**config.mk**
```make
export PLATFORM = ihp-sg13g2
export DESIGN_NAME = piso_tx_scheduler
export DESIGN_NICKNAME = d
export VERILOG_FILES = /design/src/rtl/piso_tx_scheduler.sv
export SDC_FILE = /design/constraint.sdc
export NUM_CORES = 1
export LEC_CHECK = 0
export BUFFER_PORTS_ARGS = -buffer_cell sg13g2_buf_2
export CAP_MARGIN = 20
export CELL_PAD_IN_SITES_DETAIL_PLACEMENT = 0
export CELL_PAD_IN_SITES_GLOBAL_PLACEMENT = 1
export CORE_MARGIN = 20
export CORE_UTILIZATION = 40
export CTS_CLUSTER_SIZE = 5
export DETAILED_ROUTE_END_ITERATION = 16
export PLACE_DENSITY = 0.8
export SYNTH_ARGS = -nofsm -noshare
export SYNTH_HDL_FRONTEND = slang
export SYNTH_SLANG_ARGS = --single-unit
```
**constraint.sdc**
```tcl
create_clock -name clk -period 1.5 [get_ports clk]
set_input_delay 0.15 -clock clk [delete_from_list [all_inputs] [get_ports clk]]
set_output_delay 0.15 -clock clk [all_outputs]
set_load 0.1 [all_outputs]
```
**src/rtl/piso_tx_scheduler.sv**
```systemverilog
// rtl/piso_tx_scheduler.sv - round-robin scheduler feeding one shared parallel-to-serial shifter
// A frame is one LOAD cycle, WIDTH-1 SHIFT cycles and GAP idle cycles; the next winner is picked at frame end.
module piso_tx_scheduler #(
  parameter int N_REQ = 4,
  parameter int WIDTH = 8,
  parameter int GAP   = 0,
  localparam int ID_W = $clog2(N_REQ),
  localparam int BC_W = $clog2(WIDTH)
) (
  input  logic                   clk,
  input  logic                   rst,
  input  logic                   en,
  input  logic [N_REQ-1:0]       req_valid,
  input  logic [N_REQ*WIDTH-1:0] req_data,
  output logic [N_REQ-1:0]       req_ready,
  output logic                   load,
  output logic [WIDTH-1:0]       parallel_in,
  output logic                   busy,
  output logic [ID_W-1:0]        grant_id,
  output logic [BC_W-1:0]        bit_cnt
);

  typedef enum logic [1:0] {S_IDLE, S_LOAD, S_SHIFT, S_GAP} state_t;

  localparam logic [BC_W-1:0] BIT_LAST = BC_W'(WIDTH - 1);
  localparam logic [3:0]      GAP_LAST = 4'((GAP == 0) ? 0 : GAP - 1);

  state_t                 state_q, state_d;
  logic [ID_W-1:0]        rr_q, rr_d;
  logic [ID_W-1:0]        grant_id_q, grant_id_d;
  logic [BC_W-1:0]        bit_cnt_q, bit_cnt_d;
  logic [3:0]             gap_cnt_q, gap_cnt_d;
  logic                   load_q, load_d;
  logic                   busy_q, busy_d;
  logic [N_REQ-1:0]       req_ready_q, req_ready_d;
  logic [WIDTH-1:0]       parallel_in_q, parallel_in_d;

  logic [WIDTH-1:0]       words [N_REQ];
  logic [ID_W-1:0]        win;
  logic                   found;
  logic [ID_W:0]          sum;
  logic [ID_W-1:0]        idx;
  logic                   frame_end;
  logic                   start;

  for (genvar g = 0; g < N_REQ; g++) begin : g_words
    assign words[g] = req_data[g*WIDTH +: WIDTH];
  end

  // First valid requester at or after the pointer, wrapping past N_REQ-1.
  always_comb begin
    found = 1'b0;
    win   = '0;
    sum   = '0;
    idx   = '0;
    for (int i = 0; i < N_REQ; i++) begin
      sum = {1'b0, rr_q} + (ID_W+1)'(i);
      if (sum >= (ID_W+1)'(N_REQ)) sum = sum - (ID_W+1)'(N_REQ);
      idx = sum[ID_W-1:0];
      if (!found && req_valid[idx]) begin
        found = 1'b1;
        win   = idx;
      end
    end
  end

  always_comb begin
    frame_end = ((state_q == S_SHIFT) && (bit_cnt_q == BIT_LAST) && (GAP == 0)) ||
                ((state_q == S_GAP) && (gap_cnt_q == GAP_LAST));
    start     = en && found && ((state_q == S_IDLE) || frame_end);

    state_d       = state_q;
    rr_d          = rr_q;
    grant_id_d    = grant_id_q;
    bit_cnt_d     = bit_cnt_q;
    gap_cnt_d     = gap_cnt_q;
    parallel_in_d = parallel_in_q;
    req_ready_d   = '0;
    load_d        = 1'b0;

    case (state_q)
      S_IDLE: ;
      S_LOAD: begin
        state_d   = S_SHIFT;
        bit_cnt_d = BC_W'(1);
      end
      S_SHIFT: begin
        if (bit_cnt_q == BIT_LAST) begin
          if (GAP > 0) begin
            state_d   = S_GAP;
            gap_cnt_d = '0;
          end else begin
            state_d = S_IDLE;
          end
        end else begin
          bit_cnt_d = bit_cnt_q + BC_W'(1);
        end
      end
      S_GAP: begin
        if (gap_cnt_q == GAP_LAST) state_d = S_IDLE;
        else gap_cnt_d = gap_cnt_q + 4'd1;
      end
      default: state_d = S_IDLE;
    endcase

    // A grant overrides the frame-end return to IDLE so frames run back to back.
    if (start) begin
      state_d       = S_LOAD;
      rr_d          = (win == ID_W'(N_REQ - 1)) ? '0 : win + ID_W'(1);
      grant_id_d    = win;
      parallel_in_d = words[win];
      req_ready_d   = N_REQ'(1) << win;
      load_d        = 1'b1;
      bit_cnt_d     = '0;
    end

    busy_d = (state_d != S_IDLE);
  end

  always_ff @(posedge clk or negedge rst) begin
    if (!rst) begin
      state_q       <= S_IDLE;
      rr_q          <= '0;
      grant_id_q    <= '0;
      bit_cnt_q     <= '0;
      gap_cnt_q     <= '0;
      load_q        <= 1'b0;
      busy_q        <= 1'b0;
      req_ready_q   <= '0;
      parallel_in_q <= '0;
    end else begin
      state_q       <= state_d;
      rr_q          <= rr_d;
      grant_id_q    <= grant_id_d;
      bit_cnt_q     <= bit_cnt_d;
      gap_cnt_q     <= gap_cnt_d;
      load_q        <= load_d;
      busy_q        <= busy_d;
      req_ready_q   <= req_ready_d;
      parallel_in_q <= parallel_in_d;
    end
  end

  assign req_ready   = req_ready_q;
  assign load        = load_q;
  assign parallel_in = parallel_in_q;
  assign busy        = busy_q;
  assign grant_id    = grant_id_q;
  assign bit_cnt     = bit_cnt_q;

endmodule

```
**Yosys cells after proc, flatten, opt, wreduce, memory -nomap -nowiden**

Cells that the tools add are included.

- Add/sub/neg operators: 10
- Order comparisons: 9
- Equality and inequality tests: 6
- Shift operators: 1
- Multiplexer cells: 33
- Bitwise operators: 2
- Reductions and logical operators: 18

Operators with widths:

| cell | number |
|---|---|
| $mux 2 | 12 |
| $bmux 8 s2 | 1 |
| $mux 8 | 2 |
| $ge 3x3->1 const B | 4 |
| $lt 2x3->1 const B | 4 |
| $mux 1 | 9 |
| $bmux 1 s2 | 4 |
| $sub 2x1->2 const B | 4 |
| $logic_and 1x1->1 | 7 |
| $add 2x2->3 const B | 2 |
| $eq 2x2->1 const B | 3 |
| $mux 3 | 2 |
| $pmux 2 s3 | 1 |
| $pmux 3 s2 | 1 |
| $add 4x1->4 const B | 1 |
| $logic_not 4->1 | 1 |
| $mux 4 | 1 |
| $reduce_and 2->1 | 2 |
| $shl 1x2->4 const A | 1 |
| $add 2x1->3 const B | 1 |
| $add 3x1->3 const B | 1 |
| $eq 3x3->1 const B | 1 |
| $ge 2x3->1 const B | 1 |
| $logic_not 1->1 | 3 |
| other kinds (9) | 10 |

- Flip-flop bits (word level): 27
- Input port bits: 39
- Word-level logic and storage cells: 88

**Longest topological paths before layout**

Gate-level depths: netlist (run 1).

- Word-level depth: 18
- Gate-level depth with buffers: 7
- Mapped depth without buffers: 6

**Worst setup path before layout (run 1)**

OpenSTA, ideal clock, no wires.

- Path kind: register to register
- From: reg bit_cnt_q[2], in the netlist bit_cnt[2]
- To: reg grant_id_q[1], in the netlist grant_id[1]
- Setup time: 0.127 ns
- Arrival: 1.209 ns
- Path slack: 0.164 ns
- Stages on the path, launching flop included: 7
- Clock period less this slack: 1.336 ns
- Cells stage by stage: dfrbpq_1 nor2b_1 a221oi_1 or2_2 inv_4 buf_8 mux2_2

- Longest elaborated chain between the ends: 5

RTL lines:

| item | RTL line | RTL |
|---|---|---|
| start, declared | 31 | `logic [BC_W-1:0] bit_cnt_q, bit_cnt_d;` |
| start signal, assigned | 135 | `bit_cnt_q <= bit_cnt_d;` |
| $eq 3x3->1 | 68 | `frame_end = ((state_q == S_SHIFT) && (bit_cnt_q == BIT_LAST) && (GAP == 0)) \|\|` |
| $logic_and 1x1->1 | 68 |  |
| $logic_or 1x1->1 | 68 |  |
| $logic_or 1x1->1 | 70 | `start = en && found && ((state_q == S_IDLE) \|\| frame_end);` |
| $logic_and 1x1->1 | 70 |  |
| end signal, assigned | 134 | `grant_id_q <= grant_id_d;` |
| end, declared | 30 | `logic [ID_W-1:0] grant_id_q, grant_id_d;` |

Every way passes these cells.
A chain may end at the register's enable or synchronous reset.

**Final worst setup path (run 1)**

- From: reg gap_cnt_q[0]
- To: reg parallel_in_q[4], in the netlist parallel_in[4]

- Longest elaborated chain between the ends: 5

RTL lines:

| item | RTL line | RTL |
|---|---|---|
| start, declared | 32 | `logic [3:0] gap_cnt_q, gap_cnt_d;` |
| start signal, assigned | 136 | `gap_cnt_q <= gap_cnt_d;` |
| $logic_not 4->1 | 69 | `((state_q == S_GAP) && (gap_cnt_q == GAP_LAST));` |
| $logic_and 1x1->1 | 69 |  |
| $logic_or 1x1->1 | 68 |  |
| $logic_or 1x1->1 | 70 |  |
| $logic_and 1x1->1 | 70 |  |
| end signal, assigned | 140 | `parallel_in_q <= parallel_in_d;` |
| end, declared | 36 | `logic [WIDTH-1:0] parallel_in_q, parallel_in_d;` |

Every way passes these cells.

==> results of run 1 <==
[cells by family (layout without fill, tap and decap cells)]
group,Yosys count,in the layout,synth area share
flops,27,27,0.526
mux,18,18,0.194
buf+inv,10,76,0.0542
simple gates,39,39,0.146
xor+xnor,4,4,0.0231
compound gates,13,13,0.0563
[critical path, delay by kind of cell, from the launching register on]
family,cells,cell delay [ns]
AO/OA/AOI/OAI,1,0.16
AND/OR/NAND/NOR,2,0.44
buffers and inverters,2,0.23
flip-flops,1,0.23
multiplexers,1,0.18
[flip-flops by register name, summed over array words and instances (netlist names)]
name,cells
gap_cnt_q,4
bit_cnt,3
req_ready,4
rr_q,2
grant_id,2
parallel_in,8
state_q,2
load,1
busy,1
[how the worst min path moves through the flow]
stage                                   startpoint                        to  slack, ns  depth (start not counted)
after floorplan                                rst    bit_cnt[0]$_DFFE_PN0P_       0.25                          0
after global placement    gap_cnt_q[3]$_DFFE_PN0P_  gap_cnt_q[3]$_DFFE_PN0P_       0.28                          1
after detailed placement  gap_cnt_q[3]$_DFFE_PN0P_  gap_cnt_q[3]$_DFFE_PN0P_       0.29                          1
after CTS                                       en            busy$_DFF_PN0_       0.14                          3
after global routing                            en            busy$_DFF_PN0_       0.15                          3
final                                           en            busy$_DFF_PN0_       0.15                          3
[final cells by class]
class                      count  area share
clock buffer                   5      0.0237
clock inverter                 1     0.00178
inverter                       5      0.0107
multi-input combinational     74       0.344
sequential                    27       0.432
timing repair buffer          65       0.188
[stage by stage]
step	hold WS [ns]	power [W]
4_1_cts	0.145	0.00329
2_1_floorplan	0.247	0.00277
3_3_place_gp	0.283	0.00300
6_report	0.145	0.00326
5_1_grt	0.145	0.00340
3_5_place_dp	0.294	0.00302
[cell usage after synthesis]
cell / instances / area [µm²]
nand2_1: 7 / 50.8
xnor2_1: 3 / 43.5
mux4_1: 8 / 305
nor2b_1: 3 / 27.2
a221oi_1: 3 / 43.5
buf_8: 4 / 94.3
nor2_2: 2 / 21.8
and2_1: 2 / 18.1
xor2_1: 1 / 14.5
nand4_1: 2 / 21.8
mux2_2: 1 / 20.0
buf_2: 1 / 9.07
or2_1: 2 / 18.1
mux2_1: 9 / 163
and2_2: 1 / 10.9
or2_2: 1 / 10.9
inv_1: 4 / 21.8
or3_1: 1 / 12.7
nand2b_1: 5 / 45.4
a21oi_1: 4 / 36.3
nor2_1: 3 / 21.8
nand2_2: 1 / 10.9
dfrbpq_1: 27 / 1320
nand3_1: 3 / 27.2
o21ai_1: 4 / 36.3
nor4_2: 1 / 21.8
a21o_1: 2 / 25.4
nor3_1: 4 / 36.3
inv_4: 1 / 10.9
nor4_1: 1 / 10.9
[metal layers]
| metal | vias to the layer above | track usage | part of all wire |
|---|---|---|---|
| Metal5 | - | 0 | 0 |
| Metal4 | 0 | 0 | 0.011 |
| Metal3 | 10 | 0.0673 | 0.36 |
| Metal2 | 454 | 0.141 | 0.63 |
| Metal1 | 564 | - | - |
[report_power, final]
| part | switching [W] | internal, W |
|---|---|---|
| combinational | 0.00104 | 0.000515 |
| sequential | 0.000117 | 0.00133 |
| clock | 0.000140 | 0.000125 |
==> impl_metrics.json, run 1 <==
{
  "final_cells": 177,
  "drtIter0Drc": 91,
  "tapcell.inserted": 0,
  "crit_type": "reg2reg",
  "critPathRequiredTime_ns": 1.57,
  "boundaryPins": 58,
  "fillCellCount": 348,
  "ctsHoldBuffers": 0,
  "die_y_um": 119,
  "antenna_found_initial": 0,
  "syn-cell-area_mm2": 0.00251,
  "postLayoutCoreUtil": 0.515,
  "track_usage": 0.0496,
  "grt_start_max_net_pins": 9,
  "die_area_mm2": 0.0142,
  "min_path_type": "in2reg",
  "die_w_um": 119,
  "seq_area_mm2": 0.00132,
  "cts_root_buf": "buf_4",
  "wl_per_cell_um": 28.4,
  "multi_input_area_mm2": 0.00105,
  "wl_metal4_um": 53,
  "crit_path_max_incr_delay_ns": 0.23,
  "max-cap-violations": 0,
  "area_growth_pct": 21.9,
  "regToRegSetupSlack_ns": 0.15,
  "hold_viol_final": 0,
  "ctsResizeCount": 0,
  "ys_types": 30,
  "r2r_start": "gap_cnt_q[0]$_DFFE_PN0P_",
  "placedCellCount": 171,
  "finalSetupTns_ns": 0,
  "stdcell_area_mm2": 0.00306,
  "cts_max_level": 2,
  "p_per_area_mw_per_mm2": 1070,
  "clock-sinks": 27,
  "period_share": 0.903,
  "synthesis.instances": 111,
  "crit_path_max_fanout": 8,
  "metal2Wirelength_um": 3190,
  "slew_headroom": 0.896,
  "fin_crit_ns": 1.35,
  "arrival_ns": 1.43,
  "wl_um": 5030,
  "coreArea_mm2": 0.00595,
  "worstMarginPinSlew_ns": 0.261,
  "cts_tree": "done",
  "ys_seq_area_frac": 0.526,
  "cp-end-kind": "register",
  "syn_area_per_cell_um2": 22.6,
  "worstPathCellList": "nor4_2, a221oi_1, or2_2, inv_4, buf_1, mux2_1",
  "synth-seq-cells": 27,
  "startpoint": "gap_cnt_q[0]$_DFFE_PN0P_",
  "finClkSkew_ns": 0.00375,
  "firstDrtPassIters": 4,
  "wl_metal3_um": 1790,
  "clk_pin_slew_ns": 0.05,
  "io_buffers": 57,
  "yosysWarnings": 1,
  "setup_viol_count_final": 0,
  "layout-drive-gt1-share": 0.401,
  "num-nets-final": 217,
  "timing.final.ws_setup_ns": 0.146,
  "dp_hpwl_um": 4250,
  "rr_worst_depth": 6,
  "drv_fanout": 0,
  "p_leak_nw": 195,
  "slew_violations": 0,
  "ir_worst_vdd_uv": 9510,
  "syn_nets": 150,
  "grt_overflow": 0,
  "vias": 1028,
  "place_area_mm2": 0.00299,
  "ant_nets": 0,
  "reg2reg_to": "parallel_in[4]$_DFFE_PN0P_",
  "start_kind": "register",
  "crit_end": "parallel_in[4]$_DFFE_PN0P_",
  "pre_cts_ws_ns": 0.151,
  "viasPerCell": 5.81,
  "layout_common_cells": "58 x buf_2, 27 x dfrbpq_1, 9 x mux2_1",
  "start_util": 0.422,
  "drcViolationCount": 0,
  "routabilityCongestion": 0.497,
  "diodes": 0,
  "critical-path-slowest-cell": "dfrbpq_1",
  "rows": 20,
  "grt_pass1_wl_um": 7570,
  "cts-buffers-inserted": 5,
  "outcome": "finished, final reports clean",
  "grt_pass1_vias": 1064,
  "clk_latency_ns": 0.19,
  "max_freq_mhz": 738,
  "rsz0062_at_grt": "no",
  "mostFrequentLayoutCell": "buf_2",
  "clockBufferDepth": 2,
  "post_cts.repair.setup_buffers": 0
}
Power figures use the tool's default switching activity.
==> run 2, diff against run 1 <==
--- a/config.mk
+++ b/config.mk
@@ -10,10 +10,10 @@
 export CELL_PAD_IN_SITES_DETAIL_PLACEMENT = 0
 export CELL_PAD_IN_SITES_GLOBAL_PLACEMENT = 1
 export CORE_MARGIN = 20
-export CORE_UTILIZATION = 40
+export CORE_UTILIZATION = 43
 export CTS_CLUSTER_SIZE = 5
 export DETAILED_ROUTE_END_ITERATION = 16
-export PLACE_DENSITY = 0.8
+export PLACE_DENSITY = 0.85
 export SYNTH_ARGS = -nofsm -noshare
 export SYNTH_HDL_FRONTEND = slang
 export SYNTH_SLANG_ARGS = --single-unit
==> constraint.sdc (replaced) <==
create_clock -name clk -period 1.6 [get_ports clk]
set_input_delay 0.16 -clock clk [delete_from_list [all_inputs] [get_ports clk]]
set_output_delay 0.16 -clock clk [all_outputs]
set_load 0.1 [all_outputs]
==> run 2 against run 1 <==
Clock power decreased by 3%. Cell count unchanged. Die area decreased by 4.7%. Non-clock buffer count stayed put. Global-route usage rose by 0.41 points. Fmax decreased by 4.3%. Combinational power is 6% lower. Sequential cell count is the same. Clock skew rose by 0.0042 ns. Largest power group unchanged.
==> impl_metrics.json, run 2 (synthesis results as in run 1) <==
{
  "layout_common_cells": "58 x buf_2, 27 x dfrbpq_1, 9 x mux2_1",
  "rows": 19,
  "routabilityCongestion": 0.518,
  "start_kind": "register",
  "period_share": 0.884,
  "worstMarginPinSlew_ns": 0.261,
  "startpoint": "gap_cnt_q[0]$_DFFE_PN0P_",
  "hp-start": "en",
  "firstDrtPassIters": 4,
  "clockBufferDepth": 2,
  "ant_nets": 0,
  "holdPathStages": 3,
  "place_area_mm2": 0.00299,
  "setup_viol_count_final": 0,
  "die_w_um": 116,
  "ir_worst_vdd_uv": 7960,
  "drv_fanout": 0,
  "r2r_start": "gap_cnt_q[0]$_DFFE_PN0P_",
  "cts_root_buf": "buf_4",
  "grt_pass1_wl_um": 7980,
  "layout-drive-gt1-share": 0.401,
  "die_y_um": 116,
  "num-nets-final": 217,
  "ctsHoldBuffers": 0,
  "clk_pin_slew_ns": 0.05,
  "post_cts.repair.setup_buffers": 0,
  "io_buffers": 57,
  "clock-sinks": 27,
  "critPathRequiredTime_ns": 1.67,
  "rsz0062_at_grt": "no",
  "p_leak_nw": 166,
  "track_usage": 0.0538,
  "arrival_ns": 1.49,
  "max-cap-violations": 0,
  "cts-buffers-inserted": 5,
  "fin_crit_ns": 1.41,
  "mostFrequentLayoutCell": "buf_2",
  "rr_worst_depth": 6,
  "p_per_area_mw_per_mm2": 1000,
  "slew_violations": 0,
  "finClkSkew_ns": 0.00794,
  "reg2reg_to": "grant_id[1]$_DFFE_PN0P_",
  "diodes": 0,
  "grt_start_max_net_pins": 9,
  "cp-end-kind": "register",
  "vias": 1070,
  "hold_viol_final": 0,
  "cts_max_level": 2,
  "die_area_mm2": 0.0136,
  "grt_pass1_vias": 1132,
  "crit_type": "reg2reg",
  "wl_per_cell_um": 29.5,
  "grt_overflow": 0,
  "antenna_found_initial": 0,
  "cts_tree": "done",
  "finalSetupTns_ns": 0,
  "largest_reg_flops": 8,
  "regToRegSetupSlack_ns": 0.19,
  "coreArea_mm2": 0.00545,
  "tapcell.inserted": 0,
  "timing.hold.ws_ns": 0.171,
  "outcome": "finished, final reports clean",
  "drtIter0Drc": 84,
  "drcViolationCount": 0,
  "stdcell_area_mm2": 0.00306,
  "start_util": 0.461,
  "max_freq_mhz": 707,
  "wl_um": 5220,
  "hold_path_end": "busy$_DFF_PN0_",
  "viasPerCell": 6.05,
  "clk_latency_ns": 0.19,
  "area_growth_pct": 21.9,
  "crit_path_max_fanout": 7,
  "slew_headroom": 0.896,
  "dp_hpwl_um": 4410,
  "boundaryPins": 58,
  "min_path_type": "in2reg",
  "ctsResizeCount": 0
}
## run 2: routing by layer
metal,wire length [µm],track usage
Metal2,3300,0.156
Metal3,1850,0.0703
Metal5,0,0
Metal4,78,0
## run 2: worst max-delay path by stage
stage	slack [ns]	to	cells past startpoint
final	0.19	grant_id[1]$_DFFE_PN0P_	6
after global routing	0.12	grant_id[1]$_DFFE_PN0P_	6
after CTS	0.21	grant_id[1]$_DFFE_PN0P_	6
after detailed placement	0.23	grant_id[1]$_DFFE_PN0P_	6
after global placement	0.27	parallel_in[7]$_DFFE_PN0P_	7
after floorplan	0.26	grant_id[1]$_DFFE_PN0P_	6
## run 2: cell type report
class                      count  area (µm²)
clock buffer                   5        72.6
timing repair buffer          65         577
multi-input combinational     74        1050
inverter                       5        32.7
clock inverter                 1        5.44
fill                         297        2380
sequential                    27        1320
## run 2: where the power goes
part           internal [W]  switching [W]
Sequential          0.00125       0.000112
Combinational      0.000483       0.000970
Clock              0.000118       0.000139
## run 2: metrics by stage
step           std cells   util  power, W  worst slack [ns]
2_1_floorplan        111      -   0.00259             0.264
3_3_place_gp         171  0.548   0.00282             0.272
3_5_place_dp         171  0.548   0.00284             0.225
4_1_cts              177  0.563   0.00309             0.206
5_1_grt              177  0.563   0.00319             0.124
6_report             177  0.563   0.00307             0.186
## run 2: critical path, stage by stage, from the launching register on
cell and delay [ns]:
dfrbpq_1 0.23, nor4_2 0.23, a221oi_1 0.17, or2_2 0.22, inv_4 0.07, buf_1 0.16, mux2_2 0.21
==> run 3, diff against run 2 <==
--- a/config.mk
+++ b/config.mk
@@ -10,10 +10,11 @@
 export CELL_PAD_IN_SITES_DETAIL_PLACEMENT = 0
 export CELL_PAD_IN_SITES_GLOBAL_PLACEMENT = 1
 export CORE_MARGIN = 20
-export CORE_UTILIZATION = 43
+export CORE_UTILIZATION = 44
+export CTS_BUF_LIST = sg13g2_buf_4 sg13g2_buf_8
 export CTS_CLUSTER_SIZE = 5
 export DETAILED_ROUTE_END_ITERATION = 16
-export PLACE_DENSITY = 0.85
+export PLACE_DENSITY = 0.87
 export SYNTH_ARGS = -nofsm -noshare
 export SYNTH_HDL_FRONTEND = slang
 export SYNTH_SLANG_ARGS = --single-unit
==> run 3 against run 2 <==
Sequential power about the same. Hold slack better by 0.0076 ns. Cell count is 0.56% higher. Non-clock buffer count is 1 higher. Fmax grew 2.8%. Die area fell by 1.5%. Via count down 2.4%.
==> impl_metrics.json, run 3 (synthesis results as in run 1) <==
{
  "start_util": 0.464,
  "cts_root_buf": "buf_4",
  "finClkSkew_ns": 0.00219,
  "ctsHoldBuffers": 0,
  "wl_per_cell_um": 29.4,
  "setup_viol_count_final": 0,
  "layout_common_cells": "58 x buf_2, 27 x dfrbpq_1, 9 x mux2_1",
  "start_kind": "register",
  "clock-sinks": 27,
  "wl_metal3_um": 2120,
  "die_y_um": 116,
  "placedCellCount": 172,
  "min_path_type": "in2reg",
  "coreArea_mm2": 0.00541,
  "reg2reg_to": "req_ready[2]$_DFF_PN0_",
  "slew_violations": 0,
  "layout-drive-gt1-share": 0.399,
  "clk_pin_slew_ns": 0.05,
  "post_cts.repair.setup_buffers": 0,
  "crit_buf_inv": 2,
  "hp-start": "en",
  "p_int_w": 0.00185,
  "crit_type": "reg2reg",
  "slew_headroom": 0.896,
  "worstMarginPinSlew_ns": 0.262,
  "wl_metal4_um": 122,
  "max-cap-violations": 0,
  "clk_latency_ns": 0.19,
  "fin_crit_ns": 1.38,
  "wl_um": 5240,
  "critical-path-slowest-cell": "dfrbpq_1",
  "grt_pass1_vias": 1179,
  "critPathRequiredTime_ns": 1.66,
  "ant_nets": 0,
  "diodes": 0,
  "pwr-share-clk": 0.081,
  "power_switching_w": 0.00122,
  "crit_path_max_incr_delay_ns": 0.23,
  "final_cells": 178,
  "p_leak_nw": 162,
  "ctsResizeCount": 0,
  "p_seq_frac": 0.444,
  "dp_hpwl_um": 4470,
  "drcViolationCount": 0,
  "finalSetupTns_ns": 0,
  "boundaryPins": 58,
  "grt_start_max_net_pins": 9,
  "switching_share": 0.398,
  "outcome": "finished, final reports clean",
  "p_per_area_mw_per_mm2": 1000,
  "tapcell.inserted": 0,
  "drtIter0Drc": 119,
  "cp-end-kind": "register",
  "rsz0062_at_grt": "no",
  "drv_fanout": 0,
  "crit_path_max_fanout": 7,
  "firstDrtPassIters": 4,
  "holdPathStages": 3,
  "hold_viol_final": 0,
  "cts-buffers-inserted": 5,
  "regToRegSetupSlack_ns": 0.22,
  "ir_worst_vdd_uv": 7720,
  "mostFrequentLayoutCell": "buf_2",
  "worstPathCellList": "nor4_2, a221oi_1, or2_2, inv_4, buf_1, nand2_1, nor3_1",
  "arrival_ns": 1.44,
  "metal2Wirelength_um": 2990,
  "cts_max_level": 2,
  "io_buffers": 57,
  "period_share": 0.860,
  "postLayoutCoreUtil": 0.568,
  "grt_pass1_wl_um": 7970,
  "die_area_mm2": 0.0134,
  "area_growth_pct": 22.2,
  "vias": 1044,
  "grt_overflow": 0,
  "r2r_start": "gap_cnt_q[0]$_DFFE_PN0P_",
  "largest_reg_flops": 8,
  "combPwrFrac": 0.475,
  "antenna_found_initial": 0,
  "num-nets-final": 218,
  "die_w_um": 116,
  "critical_path.top_delay_family": "simple AND/OR/NAND/NOR gates",
  "cts_tree": "done",
  "rows": 19,
  "routabilityCongestion": 0.559,
  "clockBufferDepth": 2,
  "hold_path_end": "busy$_DFF_PN0_",
  "viasPerCell": 5.87,
  "rr_worst_depth": 7,
  "max_freq_mhz": 727,
  "track_usage": 0.0551
}
## run 3: cell types whose count changed in the layout (fill, tap and decap cells not counted), sizes merged
cell and change:
buf +1
## run 3: layer usage
layer / up-vias / track usage / part of all wire
Metal3: 16 / 0.0824 / 0.41
Metal5: - / 0 / 0
Metal2: 461 / 0.143 / 0.57
Metal4: 0 / 0.00282 / 0.023
Metal1: 567 / - / -
## run 3: how the worst max path moves through the flow
| stage | start | endpoint | slack (ns) | cells after the start |
|---|---|---|---|---|
| after floorplan | bit_cnt[2]$_DFFE_PN0P_ | grant_id[1]$_DFFE_PN0P_ | 0.26 | 6 |
| after global placement | req_valid[2] | parallel_in[7]$_DFFE_PN0P_ | 0.31 | 7 |
| after detailed placement | gap_cnt_q[0]$_DFFE_PN0P_ | req_ready[2]$_DFF_PN0_ | 0.22 | 7 |
| after CTS | gap_cnt_q[0]$_DFFE_PN0P_ | req_ready[2]$_DFF_PN0_ | 0.23 | 7 |
| after global routing | gap_cnt_q[0]$_DFFE_PN0P_ | req_ready[2]$_DFF_PN0_ | 0.09 | 7 |
| final | gap_cnt_q[0]$_DFFE_PN0P_ | req_ready[2]$_DFF_PN0_ | 0.22 | 7 |
## run 3: power groups by stage
stage	sequential [W]	clock, W	combinational [W]
5_1_grt	0.00139	0.000282	0.00153
3_3_place_gp	0.00137	0	0.00144
2_1_floorplan	0.00200	0	0.000592
4_1_cts	0.00137	0.000260	0.00147
6_report	0.00136	0.000248	0.00146
3_5_place_dp	0.00137	0	0.00147
## run 3: cell type report
| class | instances | area (µm²) |
|---|---|---|
| repair buffers | 66 | 584 |
| clock buffers | 5 | 72.6 |
| multi-input cells | 74 | 1050 |
| fillers | 304 | 2340 |
| inverters | 5 | 32.7 |
| clock inverters | 1 | 5.44 |
| flip-flops and latches | 27 | 1320 |
## run 3: per-stage QoR
stage               hold WS [ns]  setup WS [ns]  total power (W)  area [µm²]
floorplan                  0.257          0.264          0.00259        2510
global placement           0.285          0.310          0.00281        2990
detailed placement         0.285          0.224          0.00285        2990
CTS                        0.166          0.229          0.00310        3070
global route               0.168         0.0885          0.00320        3070
finish                     0.179          0.224          0.00307        3070
## run 3: worst register-to-register path, stage by stage, from the launching register on
cell and delay, ns:
dfrbpq_1 0.23, nor4_2 0.22, a221oi_1 0.16, or2_2 0.22, inv_4 0.06, buf_1 0.17
nand2_1 0.10, nor3_1 0.09
